==> src/rtl/zoom_out_avg_engine_if.sv <==
// Port bundle between the zoom-out averaging engine and the controller / RAM muxes.
// The master side is the engine; the slave side is the controller plus the RAMs.
interface zoom_out_avg_engine_if #(
    parameter int ADDR_W = 17,
    parameter int DATA_W = 8
);
    logic              start;
    logic [ADDR_W-1:0] rd_addr;
    logic [DATA_W-1:0] rd_data;
    logic [ADDR_W-1:0] wr_addr;
    logic [DATA_W-1:0] wr_data;
    logic              wr_en;
    logic              busy;
    logic              done;

    modport master (
        input  start, rd_data,
        output rd_addr, wr_addr, wr_data, wr_en, busy, done
    );

    modport slave (
        output start, rd_data,
        input  rd_addr, wr_addr, wr_data, wr_en, busy, done
    );
endinterface

==> src/rtl/zoom_out_avg_engine.sv <==
// 2x2 block-averaging engine writing a centred half-size frame; 5 cycles per output pixel.
// Define CLEAR_BORDER_EN to blank the whole destination (CLEAR state) before averaging.
module zoom_out_avg_engine #(
    parameter int SRC_W  = 320,
    parameter int SRC_H  = 240,
    parameter int ADDR_W = 17,
    parameter int DATA_W = 8
) (
    input  logic                  clock,
    input  logic                  reset,
    zoom_out_avg_engine_if.master bus
);
    localparam int OW = SRC_W / 2;
    localparam int OH = SRC_H / 2;
    localparam int XW = $clog2(OW + 1);
    localparam int YW = $clog2(OH + 1);
    localparam int AW = DATA_W + 2;

    localparam logic [ADDR_W-1:0] ONE          = ADDR_W'(1);
    localparam logic [ADDR_W-1:0] TWO          = ADDR_W'(2);
    localparam logic [ADDR_W-1:0] ROW          = ADDR_W'(SRC_W);
    localparam logic [ADDR_W-1:0] SRC_ROW_STEP = ADDR_W'(SRC_W + 2);
    localparam logic [ADDR_W-1:0] DST_ROW_STEP = ADDR_W'(SRC_W - OW + 1);
    localparam logic [ADDR_W-1:0] DST_BASE     = ADDR_W'((SRC_H / 4) * SRC_W + SRC_W / 4);
`ifdef CLEAR_BORDER_EN
    localparam logic [ADDR_W-1:0] CLR_LAST     = ADDR_W'(SRC_W * SRC_H - 1);
`endif

    typedef enum logic [2:0] {
        IDLE, RD0, RD1, RD2, RD3, WR, FIN
`ifdef CLEAR_BORDER_EN
        , CLEAR
`endif
    } state_t;

    state_t            state_q;
    logic [XW-1:0]     x_q, x_d;
    logic [YW-1:0]     y_q, y_d;
    logic [ADDR_W-1:0] src_q, src_d;
    logic [ADDR_W-1:0] dst_q, dst_d;
    logic [AW-1:0]     acc_q, sum;
    logic [ADDR_W-1:0] rd_addr_q, wr_addr_q;
    logic              wr_en_q, busy_q, done_q;
    logic              last_x, last_y;

    // src_q tracks the top-left source pixel, dst_q the destination of the current block
    always_comb begin
        last_x = (x_q == XW'(OW - 1));
        last_y = (y_q == YW'(OH - 1));
        x_d    = last_x ? '0 : x_q + XW'(1);
        y_d    = last_x ? y_q + YW'(1) : y_q;
        src_d  = src_q + (last_x ? SRC_ROW_STEP : TWO);
        dst_d  = dst_q + (last_x ? DST_ROW_STEP : ONE);
        sum    = acc_q + AW'(bus.rd_data);
    end

    always_ff @(posedge clock) begin
        if (reset) begin
            state_q   <= IDLE;
            x_q       <= '0;
            y_q       <= '0;
            src_q     <= '0;
            dst_q     <= '0;
            acc_q     <= '0;
            rd_addr_q <= '0;
            wr_addr_q <= '0;
            wr_en_q   <= 1'b0;
            busy_q    <= 1'b0;
            done_q    <= 1'b0;
        end else begin
            done_q <= 1'b0;
            case (state_q)
                IDLE: begin
                    if (bus.start) begin
                        busy_q    <= 1'b1;
                        x_q       <= '0;
                        y_q       <= '0;
                        src_q     <= '0;
                        dst_q     <= DST_BASE;
                        rd_addr_q <= '0;
`ifdef CLEAR_BORDER_EN
                        state_q   <= CLEAR;
                        wr_en_q   <= 1'b1;
                        wr_addr_q <= '0;
`else
                        state_q   <= RD0;
`endif
                    end
                end
`ifdef CLEAR_BORDER_EN
                CLEAR: begin
                    if (wr_addr_q == CLR_LAST) begin
                        wr_en_q <= 1'b0;
                        state_q <= RD0;
                    end else begin
                        wr_addr_q <= wr_addr_q + ONE;
                    end
                end
`endif
                // rd_addr is registered one state ahead so RAM data lines up with RD1..WR
                RD0: begin
                    acc_q     <= '0;
                    rd_addr_q <= src_q + ONE;
                    state_q   <= RD1;
                end
                RD1: begin
                    acc_q     <= sum;
                    rd_addr_q <= src_q + ROW;
                    state_q   <= RD2;
                end
                RD2: begin
                    acc_q     <= sum;
                    rd_addr_q <= src_q + ROW + ONE;
                    state_q   <= RD3;
                end
                RD3: begin
                    acc_q     <= sum;
                    wr_en_q   <= 1'b1;
                    wr_addr_q <= dst_q;
                    state_q   <= WR;
                end
                WR: begin
                    wr_en_q <= 1'b0;
                    x_q     <= x_d;
                    y_q     <= y_d;
                    src_q   <= src_d;
                    dst_q   <= dst_d;
                    if (last_x && last_y) begin
                        busy_q  <= 1'b0;
                        done_q  <= 1'b1;
                        state_q <= FIN;
                    end else begin
                        rd_addr_q <= src_d;
                        state_q   <= RD0;
                    end
                end
                FIN:     state_q <= IDLE;
                default: state_q <= IDLE;
            endcase
        end
    end

    assign bus.rd_addr = rd_addr_q;
    assign bus.wr_addr = wr_addr_q;
    assign bus.wr_en   = wr_en_q;
    assign bus.busy    = busy_q;
    assign bus.done    = done_q;
    assign bus.wr_data = (state_q == WR) ? DATA_W'(sum >> 2) : '0;
endmodule

==> src/flat_wrapper.sv <==
// flat-port wrapper written by rule: the top's interface ports become plain ports
module zoom_out_avg_engine_flat 
#(
    parameter int SRC_W  = 320,
    parameter int SRC_H  = 240,
    parameter int ADDR_W = 17,
    parameter int DATA_W = 8
)
  (clock, reset, bus_start, bus_rd_data, bus_rd_addr, bus_wr_addr, bus_wr_data, bus_wr_en, bus_busy, bus_done);
  zoom_out_avg_engine_if #(.ADDR_W(ADDR_W), .DATA_W(DATA_W)) bus_i ();
  input  logic clock;
  input  logic reset;
  input wire logic [$bits(bus_i.start)-1:0] bus_start;
  input wire logic [$bits(bus_i.rd_data)-1:0] bus_rd_data;
  output wire logic [$bits(bus_i.rd_addr)-1:0] bus_rd_addr;
  output wire logic [$bits(bus_i.wr_addr)-1:0] bus_wr_addr;
  output wire logic [$bits(bus_i.wr_data)-1:0] bus_wr_data;
  output wire logic [$bits(bus_i.wr_en)-1:0] bus_wr_en;
  output wire logic [$bits(bus_i.busy)-1:0] bus_busy;
  output wire logic [$bits(bus_i.done)-1:0] bus_done;
  assign bus_i.start = bus_start;
  assign bus_i.rd_data = bus_rd_data;
  assign bus_rd_addr = bus_i.rd_addr;
  assign bus_wr_addr = bus_i.wr_addr;
  assign bus_wr_data = bus_i.wr_data;
  assign bus_wr_en = bus_i.wr_en;
  assign bus_busy = bus_i.busy;
  assign bus_done = bus_i.done;
  zoom_out_avg_engine #(.SRC_W(SRC_W), .SRC_H(SRC_H), .ADDR_W(ADDR_W), .DATA_W(DATA_W)) u_core (.clock(clock), .reset(reset), .bus(bus_i));
endmodule
==> config.mk <==
export PLATFORM = asap7
export DESIGN_NAME = zoom_out_avg_engine_flat
export DESIGN_NICKNAME = d
export VERILOG_FILES = /design/src/rtl/zoom_out_avg_engine_if.sv /design/src/rtl/zoom_out_avg_engine.sv /design/src/flat_wrapper.sv
export SDC_FILE = /design/constraint.sdc
export NUM_CORES = 1
export LEC_CHECK = 0
export BUFFER_PORTS_ARGS = -buffer_cell BUFx2_ASAP7_75t_R
export CAP_MARGIN = 5
export CORE_MARGIN = 2
export CORE_UTILIZATION = 42
export CORNER = WC
export CTS_CLUSTER_DIAMETER = 30
export DETAILED_ROUTE_END_ITERATION = 8
export PLACE_DENSITY = 0.6
export SLEW_MARGIN = 20
export SYNTH_ARGS = -nofsm -noshare
export SYNTH_HDL_FRONTEND = slang
export SYNTH_SLANG_ARGS = --single-unit
==> constraint.sdc <==
# times in ps, capacitances in fF
create_clock -name clock -period 760 [get_ports clock]
set_input_delay 114 -clock clock [delete_from_list [all_inputs] [get_ports clock]]
set_output_delay 114 -clock clock [all_outputs]
set_load 2 [all_outputs]
; Word-level counts from Yosys, hierarchy flattened
; Cells that the tools add are included.
[op_classes]
muxes = 24
reduce_logical = 12
n_eq_ne = 11
n_bitwise = 1
add_sub_neg = 8
[op_table]
columns = operator, count
row1 = 17-bit case mux with 5 select lines, 1
row2 = 17-bit case mux with 2 select lines, 2
row3 = 17-bit two-way mux, 3
row4 = "17-bit by 1-bit adder with 17-bit output, second input constant", 2
row5 = 17-bit adder, 2
row6 = 8-bit two-way mux, 4
row7 = 10-bit case mux with 2 select lines, 1
row8 = 3-bit case mux with 6 select lines, 1
row9 = "17-bit by 9-bit adder with 17-bit output, second input constant", 1
row10 = 8-bit case mux with 2 select lines, 1
row11 = 7-bit two-way mux, 2
row12 = 7-bit case mux with 2 select lines, 1
row13 = 10-bit by 8-bit adder with 10-bit output, 1
row14 = 9-bit two-way mux, 1
row15 = 3-bit AND reduction, 3
row16 = "8-bit by 1-bit adder with 8-bit output, second input constant", 1
row17 = "8-bit == test, second input constant", 1
row18 = "7-bit by 1-bit adder with 7-bit output, second input constant", 1
row19 = "7-bit == test, second input constant", 1
row20 = "3-bit by 2-bit == test with 1-bit output, second input constant", 2
row21 = "3-bit == test, second input constant", 2
row22 = 3-bit two-way mux, 2
row23 = 2-bit nonzero test, 3
row24 = 5-bit nonzero test, 1
row25 = 11 further kinds, 16
[word_totals]
ff_bits = 99
output_inout_bits = 45

; Longest topological paths before layout
; Gate-level depths: netlist of the first run.
[depth]
depth_word = 5
mapped_depth = 13

; Worst setup path after synthesis of the first run
; Ideal clock, no wire load.
[synth_path]
path_kind = reg2reg
start = reg u_core.x_q[4]
end = reg u_core.dst_q[13]
arrival_ps = 682.4
stages_incl_launch_ff = 12
slack_ps = 47.6
synth_period_minus_slack_ps = 712.4
t_required_ps = 730.0
setup_time_ps = 30.0
cell_sequence = DFFHQNx1 > OR5x1 > BUFx6f > OR3x1 > INVx2 > FAx1 > OR2x2 > OR5x1 > OA22x2 > OR3x1 > OR4x1 > OAI21x1
[synth_between]
elab_chain_cells = 4
[synth_lines]
columns = item, line_no
row1 = start: declaration, zoom_out_avg_engine.sv:37  ; logic [XW-1:0] x_q, x_d;
row2 = start signal: assignment, zoom_out_avg_engine.sv:60  ; x_q <= '0;
row3 = start signal: assignment, zoom_out_avg_engine.sv:76  ; x_q <= '0;
row4 = start signal: assignment, zoom_out_avg_engine.sv:124  ; x_q <= x_d;
row5 = 8-bit == test, zoom_out_avg_engine.sv:48  ; last_x = (x_q == XW'(OW - 1));
row6 = 8-bit two-way mux, zoom_out_avg_engine.sv:53  ; dst_d = dst_q + (last_x ? DST_ROW_STEP : ONE);
row7 = 17-bit adder, zoom_out_avg_engine.sv:53
row8 = 17-bit case mux with 2 select lines, zoom_out_avg_engine.sv:72  ; case (state_q)
row9 = end signal: assignment, zoom_out_avg_engine.sv:127  ; dst_q <= dst_d;
row10 = end: declaration, zoom_out_avg_engine.sv:40  ; logic [ADDR_W-1:0] dst_q, dst_d;
; Every way passes these cells.
; A chain may end at the register's enable or synchronous reset.

; Final worst setup path of the first run
[layout_path]
start = reg u_core.acc_q[0]
end = out bus_wr_data[7]
[layout_between]
elab_chain_cells = 2
[layout_lines]
columns = item, line_no
row1 = start: declaration, zoom_out_avg_engine.sv:41  ; logic [AW-1:0] acc_q, sum;
row2 = start signal: assignment, zoom_out_avg_engine.sv:107  ; acc_q <= sum;
row3 = start signal: assignment, zoom_out_avg_engine.sv:112  ; acc_q <= sum;
row4 = start signal: assignment, zoom_out_avg_engine.sv:117  ; acc_q <= sum;
row5 = 10-bit by 8-bit adder with 10-bit output, zoom_out_avg_engine.sv:54  ; sum = acc_q + AW'(bus.rd_data);
row6 = 8-bit two-way mux, zoom_out_avg_engine.sv:148  ; assign bus.wr_data = (state_q == WR) ? DATA_W'(sum >> 2) : '0;
row7 = end: declaration, flat_wrapper.sv:17  ; output wire logic [$bits(bus_i.wr_data)-1:0] bus_wr_data;
; Every way passes these cells.

==> results of run 1 <==
## how the worst max path moves through the flow
stage / slack (ps) / end / cells past startpoint
3_3_place_gp: 74 / bus_wr_data[6] / 11
6_report: 24 / bus_wr_data[7] / 10
4_1_cts: 10 / bus_wr_data[6] / 10
3_5_place_dp: 69 / u_core.dst_q[13] / 10
2_1_floorplan: 48 / u_core.dst_q[13] / 11
5_1_grt: -4 / bus_wr_data[7] / 11
## registers in the layout, summed over array words and instances (netlist names)
register            cells
u_core.y_q              7
u_core.acc_q           10
u_core.dst_q           17
u_core.src_q           16
u_core.state_q          3
u_core.x_q              8
u_core.bus.done         1
u_core.bus.rd_addr     17
u_core.bus.busy         1
u_core.bus.wr_addr     17
u_core.bus.wr_en        1
## layout make-up
class,instances,area (sq um)
Fill cell,1054,113.1
Multi-Input combinational cell,475,51.03
Sequential cell,98,28.58
Tap cell,106,3.091
Timing Repair Buffer,78,5.788
Clock buffer,13,1.750
Inverter,98,4.330
Clock inverter,2,0.1895
## routing by layer
metal	GRT usage, %	part of all wire [%]	vias to the layer above
M1	-	-	2546
M2	14.27	40	3581
M3	13.54	51	318
M4	1.560	7.2	48
M5	1.860	2.5	0
M6	0	0	0
M7	0	0	-
## cell families after synthesis
family                   Yosys count  synth area share [%]
XOR/XNOR                          21                 3.763
buffers and inverters            170                 11.06
flip-flops                        98                 31.93
AND/OR/NAND/NOR                  251                 25.79
adder cells (fa/ha/maj)           11                 2.020
AO/OA/AOI/OAI                    192                 25.44
## cells in the mapped netlist (2+ instances only)
master    count  share of area [%]
AO32x1        5               0.65
AOI211x1     11                2.2
OA21x2       25                2.9
BUFx6f        2               0.33
AND2x2       33                3.2
OA22x2        4               0.65
AO21x1       47                4.6
XNOR2x2      16                2.9
NAND2x1      48                4.7
DFFHQNx1     98                 32
FAx1          5                1.1
INVx1        97                4.7
NOR2x1       33                3.2
NAND3x1       2               0.36
OR2x2        13                1.3
OR4x1        18                2.1
AO22x1        5               0.73
OAI22x1       7                1.1
OR3x1        52                5.1
AND5x1        3               0.39
OA31x2        6                1.5
AOI21x1      18                2.3
OAI21x1      13                1.7
OR5x1         4               0.52
AO221x1       8                1.3
AND3x1       31                3.0
NAND2x2       2               0.33
OA211x2      40                5.2
NOR3x1        3               0.54
AND4x1        7               0.80
XOR2x2        5               0.90
MAJx2         6               0.88
BUFx2        68                5.5
## power groups by stage
stage                      logic, W  registers [W]  clock network (W)
after global routing      0.0000576       0.000133          0.0000811
final                     0.0000546       0.000133          0.0000766
after CTS                 0.0000542       0.000133          0.0000777
after global placement    0.0000529       0.000138                  0
after detailed placement  0.0000532       0.000138                  0
after floorplan           0.0000473       0.000137                  0
## critical path, delay by kind of cell, from the launching register on
family          cells  cell delay (ps)
simple gates        2               63
compound gates      3              117
buf+inv             2               77
flops               1              108
fa+ha+maj           3              157
## per-stage QoR
stage	utilization (%)	setup slack, ps	std cells
2_1_floorplan	-	47.63	743
3_3_place_gp	44.41	74.00	849
3_5_place_dp	44.41	68.87	849
4_1_cts	45.42	9.639	866
5_1_grt	45.58	-4.336	870
6_report	45.58	24.33	870
## repair_timing
item / in CTS / in global routing
gates resized for setup: 0 / 3
hold buffers: 0 / 0
pin swaps: 0 / 8
endpoints found under the setup margin: 3 / 3
setup buffers: 2 / 4
==> impl_results.md, run 1 <==
* Status: completed
* WL final at 1869 um
* Register area share after synthesis at 31.93%
* Core ar. at 207.9 sq um
* Switching Power at 0.00007514 W
* Synth cell types at 41
* Final setup skew at 6.616 ps
* Largest net degree at the start of global routing at 37
* Leakage at 1213 nW
* Setup TNS at 0 ps
* Worst Setup SP: u_core.acc_q[0]
* Num CTS Buffers at 9
* Mapped Area at 89.51 sq um
* R2R Path End: u_core.dst_q[13]
* Port buffer count at 55
* Final worst path period share at 96.80%
* Most frequent cells in the layout: DFFHQNx1 (98), INVx1 (95), BUFx2 (72)
* Global Route Usage Sum at 6.460%
* Reg-to-Reg Start: u_core.x_q[0]
* Sw Ratio at 28.49%
* Worst Reg-to-Reg Cells at 10
* ANT nets after route at 0
* CTS tree: built
* Slew Limit Fails at 0
* Diode count at 0
* Min-Delay Path Depth at 2
* Via count at 6493
* Chip width at 18.60 um
* DRT Pass-1 Iters at 4
* M4 WL post-DR at 135 um
* Clk slew on worst S/H paths at 44 ps
* Reg2reg setup slack at 58 ps
* Hold Violations, Final at 0
* WL per Instance at 2.148 um
* Total power at 0.0002637 W
* Max Fanout on Critical Path at 4
* Hold Crit Start: reset
* Initial DRC count at 159
* Hold crit path type: in -> reg
* H-tree levels at 3
* Max-cap check violation count at 0
* DRT M2 WL at 741 um
* Hold Path Sink: u_core.acc_q[9]
* Nets at 776
* Number of global-route vias before repair at 6109
* Crit-path max cell delay at 108 ps
* CP Data Required Time at 646 ps
* Prevailing post-synth register cell: DFFHQNx1
* Final instance area at 94.76 sq um
* Relative slew margins at 29.05%
* Yosys warnings at 1
* Fin Hold WS at 70.29 ps
* Initial Util at 43.06%
* Flop pwr share at 50.3%
* Synth Net Count at 759
* IO Pins at 56
* Power per cell area at 2783 mW/mm^2
* HPWL after detailed placement at 1342 um
* Worst-Margin Slew at 227.1 ps
* Mapped Cells at 743
* Crit path time final at 735.7 ps
* CP Capture Type: output pin
* Startpoint types: flop
* Routed wl M3 at 944 um
* FP Rows at 53
* Worst skew pair latency at 98 ps
* Most common cell after layout, fill and taps aside: DFFHQNx1
* F_max at 1359 MHz
* RSZ-0062 raised after global routing: yes
* First-pass GRT wire length at 2953 um
* Crit path DAT at 622 ps
* Setup violators final at 0
* Clk root buf: BUFx4
* Gr ovfl total at 0
* Kind of critical path: reg -> out
* Crit-path cells: AO211x2 -> AO221x1 -> NAND2x1 -> MAJx2 -> MAJx2 -> FAx1 -> BUFx3 -> OAI21x1 -> AND3x1 -> BUFx3
* CTS Buffer Depth at 2
* Sink Count at 98
* # DRC at 0
* Clk pwr share at 29.0%
* Slowest stage cell, crit path: DFFHQNx1
* Share of layout cells above drive strength 1 at 32.59%
* Yosys reg bits at 98
* Logic gate share of total power at 20.7%
* Placed cell areas at 92.31 sq um
* P_int at 0.0001874 W
* Die height at 18.60 um
* Die area at 345.9 sq um
* Layout area overhead at 5.864%
* Final Wtd Congestion at 0.5380
* Via density per instance at 7.463
* Worst ir drop on vdd at 0.9349 mV
* Synthesized area per cell at 0.1205 sq um
* Synth async-reset ratio at 0%
Power figures use the tool's default switching activity.
==> inputs of run 2 (changes only) <==
==> constraint.sdc (replaced) <==
# times in ps, capacitances in fF
create_clock -name clock -period 760 [get_ports clock]
set_input_delay 114 -clock clock [delete_from_list [all_inputs] [get_ports clock]]
set_output_delay 114 -clock clock [all_outputs]
set_load 1 [all_outputs]
==> run 2 against run 1 <==
Combinational power down 0.9%. Cell count grew 0.46%. Clock-buffer cell count fell by 1. Fmax down 0.54%. Hold slack got worse by 13 ps. Routed wire length increased by 0.75%. Flip-flop and latch count unchanged. Die area did not move. Clock power is 17% higher. Non-clock buffer count up 3. Utilization grew 0.48 points.
==> impl_results.md, run 2 (synthesized netlist as in run 1, its figures left out) <==
* Status: completed
* First-pass GRT wire length at 2979 um (+0.88%)
* Area of the multi-input gates at 51.03 sq um (unchanged)
* Largest net degree at the start of global routing at 39 (+5.4%)
* Power per cell area at 2885 mW/mm^2 (+3.7%)
* Via density per instance at 7.411 (-0.70%)
* Diode count at 0 (unchanged)
* Worst skew pair latency at 100 ps (+2 ps)
* WL final at 1883 um (+0.75%)
* Final worst slack at 20.34 ps (-3.992 ps)
* Port buffer count at 55 (unchanged)
* FP Rows at 53 (unchanged)
* Via count at 6477 (-0.25%)
* CTS tree: built
* Filler instances at 1098 (+4.2%)
* Placed cell count at 848 (-0.12%)
* Clk slew on worst S/H paths at 49 ps (+5 ps)
* Leakage at 1227 nW (+1.2%)
* # DRC at 0 (unchanged)
* Max-cap check violation count at 0 (unchanged)
* Chip width at 18.60 um (unchanged)
* Die height at 18.60 um (unchanged)
* Crit path time final at 739.7 ps (+3.992 ps)
* M2 Usage GRT at 14.37% (+0.10 points)
* Worst ir drop on vdd at 0.7973 mV (-15%)
* Most frequent cells in the layout: DFFHQNx1 (98), INVx1 (95), BUFx2 (75)
* RSZ-0062 raised after global routing: yes
* Final worst path period share at 97.32% (+0.53 points)
* Initial DRC count at 178 (+12%)
* Relative slew margins at 31.06% (+2.0 points)
* Clk root buf: BUFx4
* Worst-Margin Slew at 220.6 ps (-6.456 ps)
* Hold Violations, Final at 0 (unchanged)
* GRT M4 Usage at 1.820% (+0.26 points)
* Routing usage on M3 at 13.85% (+0.31 points)
* F_max at 1352 MHz (-0.54%)
* Crit path DAT at 626 ps (+4 ps)
* Post-place setup slack at 68.84 ps (-0.02930 ps)
* Initial Util at 43.06% (unchanged)
* Hold crit path type: in -> reg
* Core ar. at 207.9 sq um (unchanged)
* FF+latch area at 28.58 sq um (unchanged)
* Layout area overhead at 6.988%
* Sink Count at 98 (unchanged)
* Startpoint types: flop
* Final Wtd Congestion at 0.5339 (-0.76%)
* CP Capture Type: output pin
* Hold buffers post-CTS at 0 (unchanged)
* CTS Buffer Depth at 2 (unchanged)
* H-tree levels at 3 (unchanged)
* Final setup skew at 7.763 ps (+1.148 ps)
* IO Pins at 56 (unchanged)
* Kind of critical path: reg -> out
* DRT Pass-1 Iters at 4 (unchanged)
* Max Fanout on Critical Path at 5 (+1)
* Setup TNS at 0 ps (unchanged)
* Die area at 345.9 sq um (unchanged)
* ANT nets after route at 0 (unchanged)
* Global Route Usage Sum at 6.510% (+0.049 points)
* WL per Instance at 2.154 um (+0.29%)
* Setup violators final at 0 (unchanged)
* Number of global-route vias before repair at 6094 (-0.25%)
* Number of non-filler instances in the completed layout at 874 (+0.46%)
* Share of layout cells above drive strength 1 at 32.94% (+0.35 points)
* Num CTS Buffers at 9 (unchanged)
* Slew Limit Fails at 0 (unchanged)
* CP Data Required Time at 646 ps (about the same)
* Gr busiest metal: M2
* Nets at 779 (+0.39%)
* Most common cell after layout, fill and taps aside: DFFHQNx1
* Gr ovfl total at 0 (unchanged)
* HPWL after detailed placement at 1350 um (+0.63%)
## run 2: repair_timing
item                                    4_1_cts  5_1_grt
endpoints found under the setup margin        3        3
resized for setup                             0        1
setup buffers                                 2        6
pin swaps                                     0        3
## run 2: critical path: stages (launching register included)
cell and delay (ps):
DFFHQNx1 103, INVx1 29, AOI22x1 28, AO221x1 58, NAND2x1 30, MAJx2 48, MAJx2 47, FAx1 66
XOR2x2 56, AND2x2 30, BUFx2 30
## run 2: layout make-up
type	count	share of cell area [%]
timing repair buffer	81	6.379
inverter	98	4.522
clock buffer	12	2.086
tap	106	3.228
multi-input combinational	475	53.29
clock inverter	4	0.6547
sequential	98	29.84
## run 2: per-layer routing
layer | up-vias | wire, um
M7 | - | 0
M6 | 0 | 0
M5 | 0 | 38
M4 | 48 | 149
M3 | 359 | 956
M2 | 3517 | 738
M1 | 2553 | -
## run 2: where the power goes
| group | switching, W | internal, W | total [W] |
|---|---|---|---|
| clock | 0.0000449 | 0.0000446 | 0.0000896 |
| sequential | 0.00000499 | 0.000127 | 0.000133 |
| combinational | 0.0000284 | 0.0000248 | 0.0000541 |
| total | 0.0000782 | 0.000197 | 0.000276 |
## run 2: final timing paths
kind	startpoint	endpoint	slack, ps	cells after the start
max	u_core.acc_q[2]	bus_wr_data[6]	20	10
min	reset	u_core.acc_q[9]	57	2
max reg2reg	u_core.x_q[0]	u_core.dst_q[13]	57	10
min reg2reg	u_core.bus.rd_addr[1]	u_core.bus.rd_addr[1]	85	1
## run 2: through the flow
stage / hold WS (ps) / power, W / area [sq um] / utilization, %
after floorplan: 82.47 / 0.0001829 / 89.51 / -
after global placement: 85.45 / 0.0001900 / 92.23 / 44.37
after detailed placement: 85.55 / 0.0001904 / 92.23 / 44.37
after CTS: 55.61 / 0.0002766 / 95.02 / 45.71
after global routing: 53.02 / 0.0002840 / 95.76 / 46.07
final: 57.37 / 0.0002763 / 95.76 / 46.07
==> inputs of run 3 (changes only) <==
--- a/config.mk
+++ b/config.mk
@@ -12,7 +12,7 @@
 export CORNER = WC
 export CTS_CLUSTER_DIAMETER = 30
 export DETAILED_ROUTE_END_ITERATION = 8
-export PLACE_DENSITY = 0.6
+export PLACE_DENSITY = 0.68
 export SLEW_MARGIN = 20
 export SYNTH_ARGS = -nofsm -noshare
 export SYNTH_HDL_FRONTEND = slang
==> constraint.sdc (replaced) <==
# times in ps, capacitances in fF
create_clock -name clock -period 844 [get_ports clock]
set_input_delay 126.6 -clock clock [delete_from_list [all_inputs] [get_ports clock]]
set_output_delay 126.6 -clock clock [all_outputs]
set_load 1 [all_outputs]
==> run 3 against run 2 <==
Register-to-register slack improved by 46 ps. Critical path type unchanged. Largest power group unchanged. Non-clock buffer count fell by 15. Highest routed layer unchanged. Utilization fell by 0.93 points.
==> impl_results.md, run 3 (synthesized netlist as in run 1, its figures left out) <==
* Status: completed
* Largest net degree at the start of global routing at 38 (-2.6%)
* Via count at 6209 (-4.1%)
* Final Wtd Congestion at 0.5592 (+4.7%)
* Clk pwr share at 29.2% (-3.2 points)
* ANT nets after route at 0 (unchanged)
* Flop pwr share at 51.1% (+3.1 points)
* Hold buffers post-CTS at 0 (unchanged)
* Layout area overhead at 4.837%
* Fin Hold WS at 84.05 ps (+26.68 ps)
* Setup violators final at 0 (unchanged)
* WL per Instance at 2.037 um (-5.4%)
* P_int at 0.0001655 W (-16%)
* Most common cell after layout, fill and taps aside: DFFHQNx1
* Switching Power at 0.00006741 W (-14%)
* Leakage at 1191 nW (-3.0%)
* R2R Path End: u_core.dst_q[13]
* Max-cap check violation count at 0 (unchanged)
* Number of global-route vias before repair at 5663 (-7.1%)
* Global Route Usage Sum at 6.041% (-0.47 points)
* Slew Limit Fails at 0 (unchanged)
* Crit path time final at 805.6 ps
* RSZ-0062 raised after global routing: no
* CTS resizes at 0 (unchanged)
* Initial DRC count at 116 (-35%)
* Setup TNS at 0 ps (unchanged)
* Worst skew pair latency at 100 ps (about the same)
* Hold Crit Start: bus_rd_data[0]
* Logic gate share of total power at 19.7% (about the same)
* Crit-path max cell delay at 113 ps (+10 ps)
* Hold Violations, Final at 0 (unchanged)
* Sink Count at 98 (unchanged)
* Most frequent cells in the layout: DFFHQNx1 (98), INVx1 (96), BUFx2 (64)
* Initial Util at 43.06% (unchanged)
* Placed cell areas at 91.88 sq um (-0.38%)
* Chip width at 18.60 um (unchanged)
* H-tree levels at 3 (unchanged)
* Final instance area at 93.84 sq um (-2.0%)
* HPWL after detailed placement at 1243 um (-7.9%)
* Nets at 764 (-1.9%)
* Final Util at 45.14% (-0.93 points)
* # DRC at 0 (unchanged)
* Diode count at 0 (unchanged)
* Final setup skew at 8.380 ps (+0.6172 ps)
* Hold Path Sink: u_core.acc_q[0]
* Most used cell, CP: MAJx2
* First-pass GRT wire length at 2757 um (-7.5%)
* Post-CTS setup buffers at 0 (-2)
* IO Pins at 56 (unchanged)
* FP Rows at 53 (unchanged)
* Crit-path cells: INVx1 -> AOI22x1 -> AO221x1 -> NAND2x1 -> MAJx2 -> MAJx2 -> FAx1 -> XOR2x2 -> AND2x2 -> BUFx2
* Power per cell area at 2495 mW/mm^2 (-14%)
* Final worst path period share at 95.45%
* Clk root buf: BUFx4
* Number of non-filler instances in the completed layout at 859 (-1.7%)
* CTS Buffer Depth at 2 (unchanged)
* Worst Reg-to-Reg Cells at 10 (unchanged)
* Slowest stage cell, crit path: DFFHQNx1
* Max Fanout on Critical Path at 7 (+2)
* Gr ovfl total at 0 (unchanged)
* CP Capture Type: output pin
* Top Family by Delay on Critical Path: adder cells
* Hold crit path type: in -> reg
* Num CTS Buffers at 9 (unchanged)
* Worst-Margin Slew at 220.5 ps (-0.1060 ps)
* Share of layout cells above drive strength 1 at 31.47% (-1.5 points)
* Clk slew on worst S/H paths at 46 ps (-3 ps)
* Via density per instance at 7.228 (-2.5%)
* WL final at 1750 um (-7.1%)
* Crit path DAT at 679 ps (+53 ps)
* Port buffer count at 55 (unchanged)
* Kind of critical path: reg -> out
* Worst ir drop on vdd at 0.7036 mV (-12%)
* Startpoint types: flop
* Placed cell count at 843 (-0.59%)
* CP Data Required Time at 717 ps (+71 ps)
* Reg-to-Reg Start: u_core.x_q[0]
* Reg2reg setup slack at 103 ps (+46 ps)
* Sw Ratio at 28.80% (+0.47 points)
* F_max at 1241 MHz
* DRT Pass-1 Iters at 4 (unchanged)
* CTS tree: built
* Die area at 345.9 sq um (unchanged)
* Relative slew margins at 31.10% (+0.033 points)
* Min-Delay Path Depth at 3 (+1)
* Die height at 18.60 um (unchanged)
* Core ar. at 207.9 sq um (unchanged)
* CP bufs+invs at 2 (unchanged)
run 3: changes by cell type in the layout (fill, tap and decap cells not counted), moves of 2 or more:
| cell | delta |
|---|---|
| BUFx4f | +2 |
| BUFx2 | -11 |
| BUFx3 | -3 |
| BUFx6f | -2 |
run 3: stage by stage:
stage / power [W] / worst slack, ps
6_report: 0.0002341 / 38.36
5_1_grt: 0.0002414 / 6.605
4_1_cts: 0.0002353 / 34.58
3_5_place_dp: 0.0001707 / 100.7
3_3_place_gp: 0.0001707 / 102.5
2_1_floorplan: 0.0001649 / 131.6
run 3: cell type report:
| class | instances | area, sq um |
|---|---|---|
| fill | 1073 | 114.0 |
| inverter | 98 | 4.316 |
| tap | 106 | 3.091 |
| clock buffer | 12 | 1.589 |
| clock inverter | 4 | 0.3645 |
| sequential | 98 | 28.58 |
| timing repair buffer | 66 | 4.870 |
| multi-input combinational | 475 | 51.03 |
run 3: how the worst max path moves through the flow:
stage | to | cells past startpoint | slack [ps] | startpoint
floorplan | u_core.dst_q[13] | 11 | 132 | u_core.x_q[4]
global placement | bus_wr_data[6] | 11 | 103 | bus_rd_data[1]
detailed placement | bus_wr_data[6] | 11 | 101 | bus_rd_data[1]
CTS | bus_wr_data[6] | 10 | 35 | u_core.acc_q[2]
global route | bus_wr_data[5] | 9 | 7 | u_core.acc_q[2]
finish | bus_wr_data[6] | 10 | 38 | u_core.acc_q[2]
run 3: worst reg2reg max path, stage by stage (launching register included):
cell,delay [ps]
DFFHQNx1,119
OR5x1,80
OR3x1,81
INVx2,60
FAx1,48
OR2x2,49
OR5x1,81
OA22x2,53
OR3x1,67
OR4x1,69
OAI21x1,14
run 3: power groups by stage:
stage	sequential [W]	combinational (W)	clock [W]
after floorplan	0.000123	0.0000417	0
after global placement	0.000124	0.0000463	0
after detailed placement	0.000124	0.0000464	0
after CTS	0.000120	0.0000466	0.0000692
after global routing	0.000120	0.0000487	0.0000727
final	0.000120	0.0000462	0.0000683
run 3: layer usage:
| metal | part of all wire (%) | track usage [%] | vias to the layer above | wire length [um] |
|---|---|---|---|---|
| M7 | 0 | 0 | - | 0 |
| M4 | 8.5 | 1.911 | 46 | 148 |
| M6 | 0 | 0 | 0 | 0 |
| M5 | 2.2 | 1.442 | 0 | 38 |
| M1 | - | - | 2523 | - |
| M2 | 41 | 13.83 | 3354 | 709 |
| M3 | 49 | 12.11 | 286 | 854 |
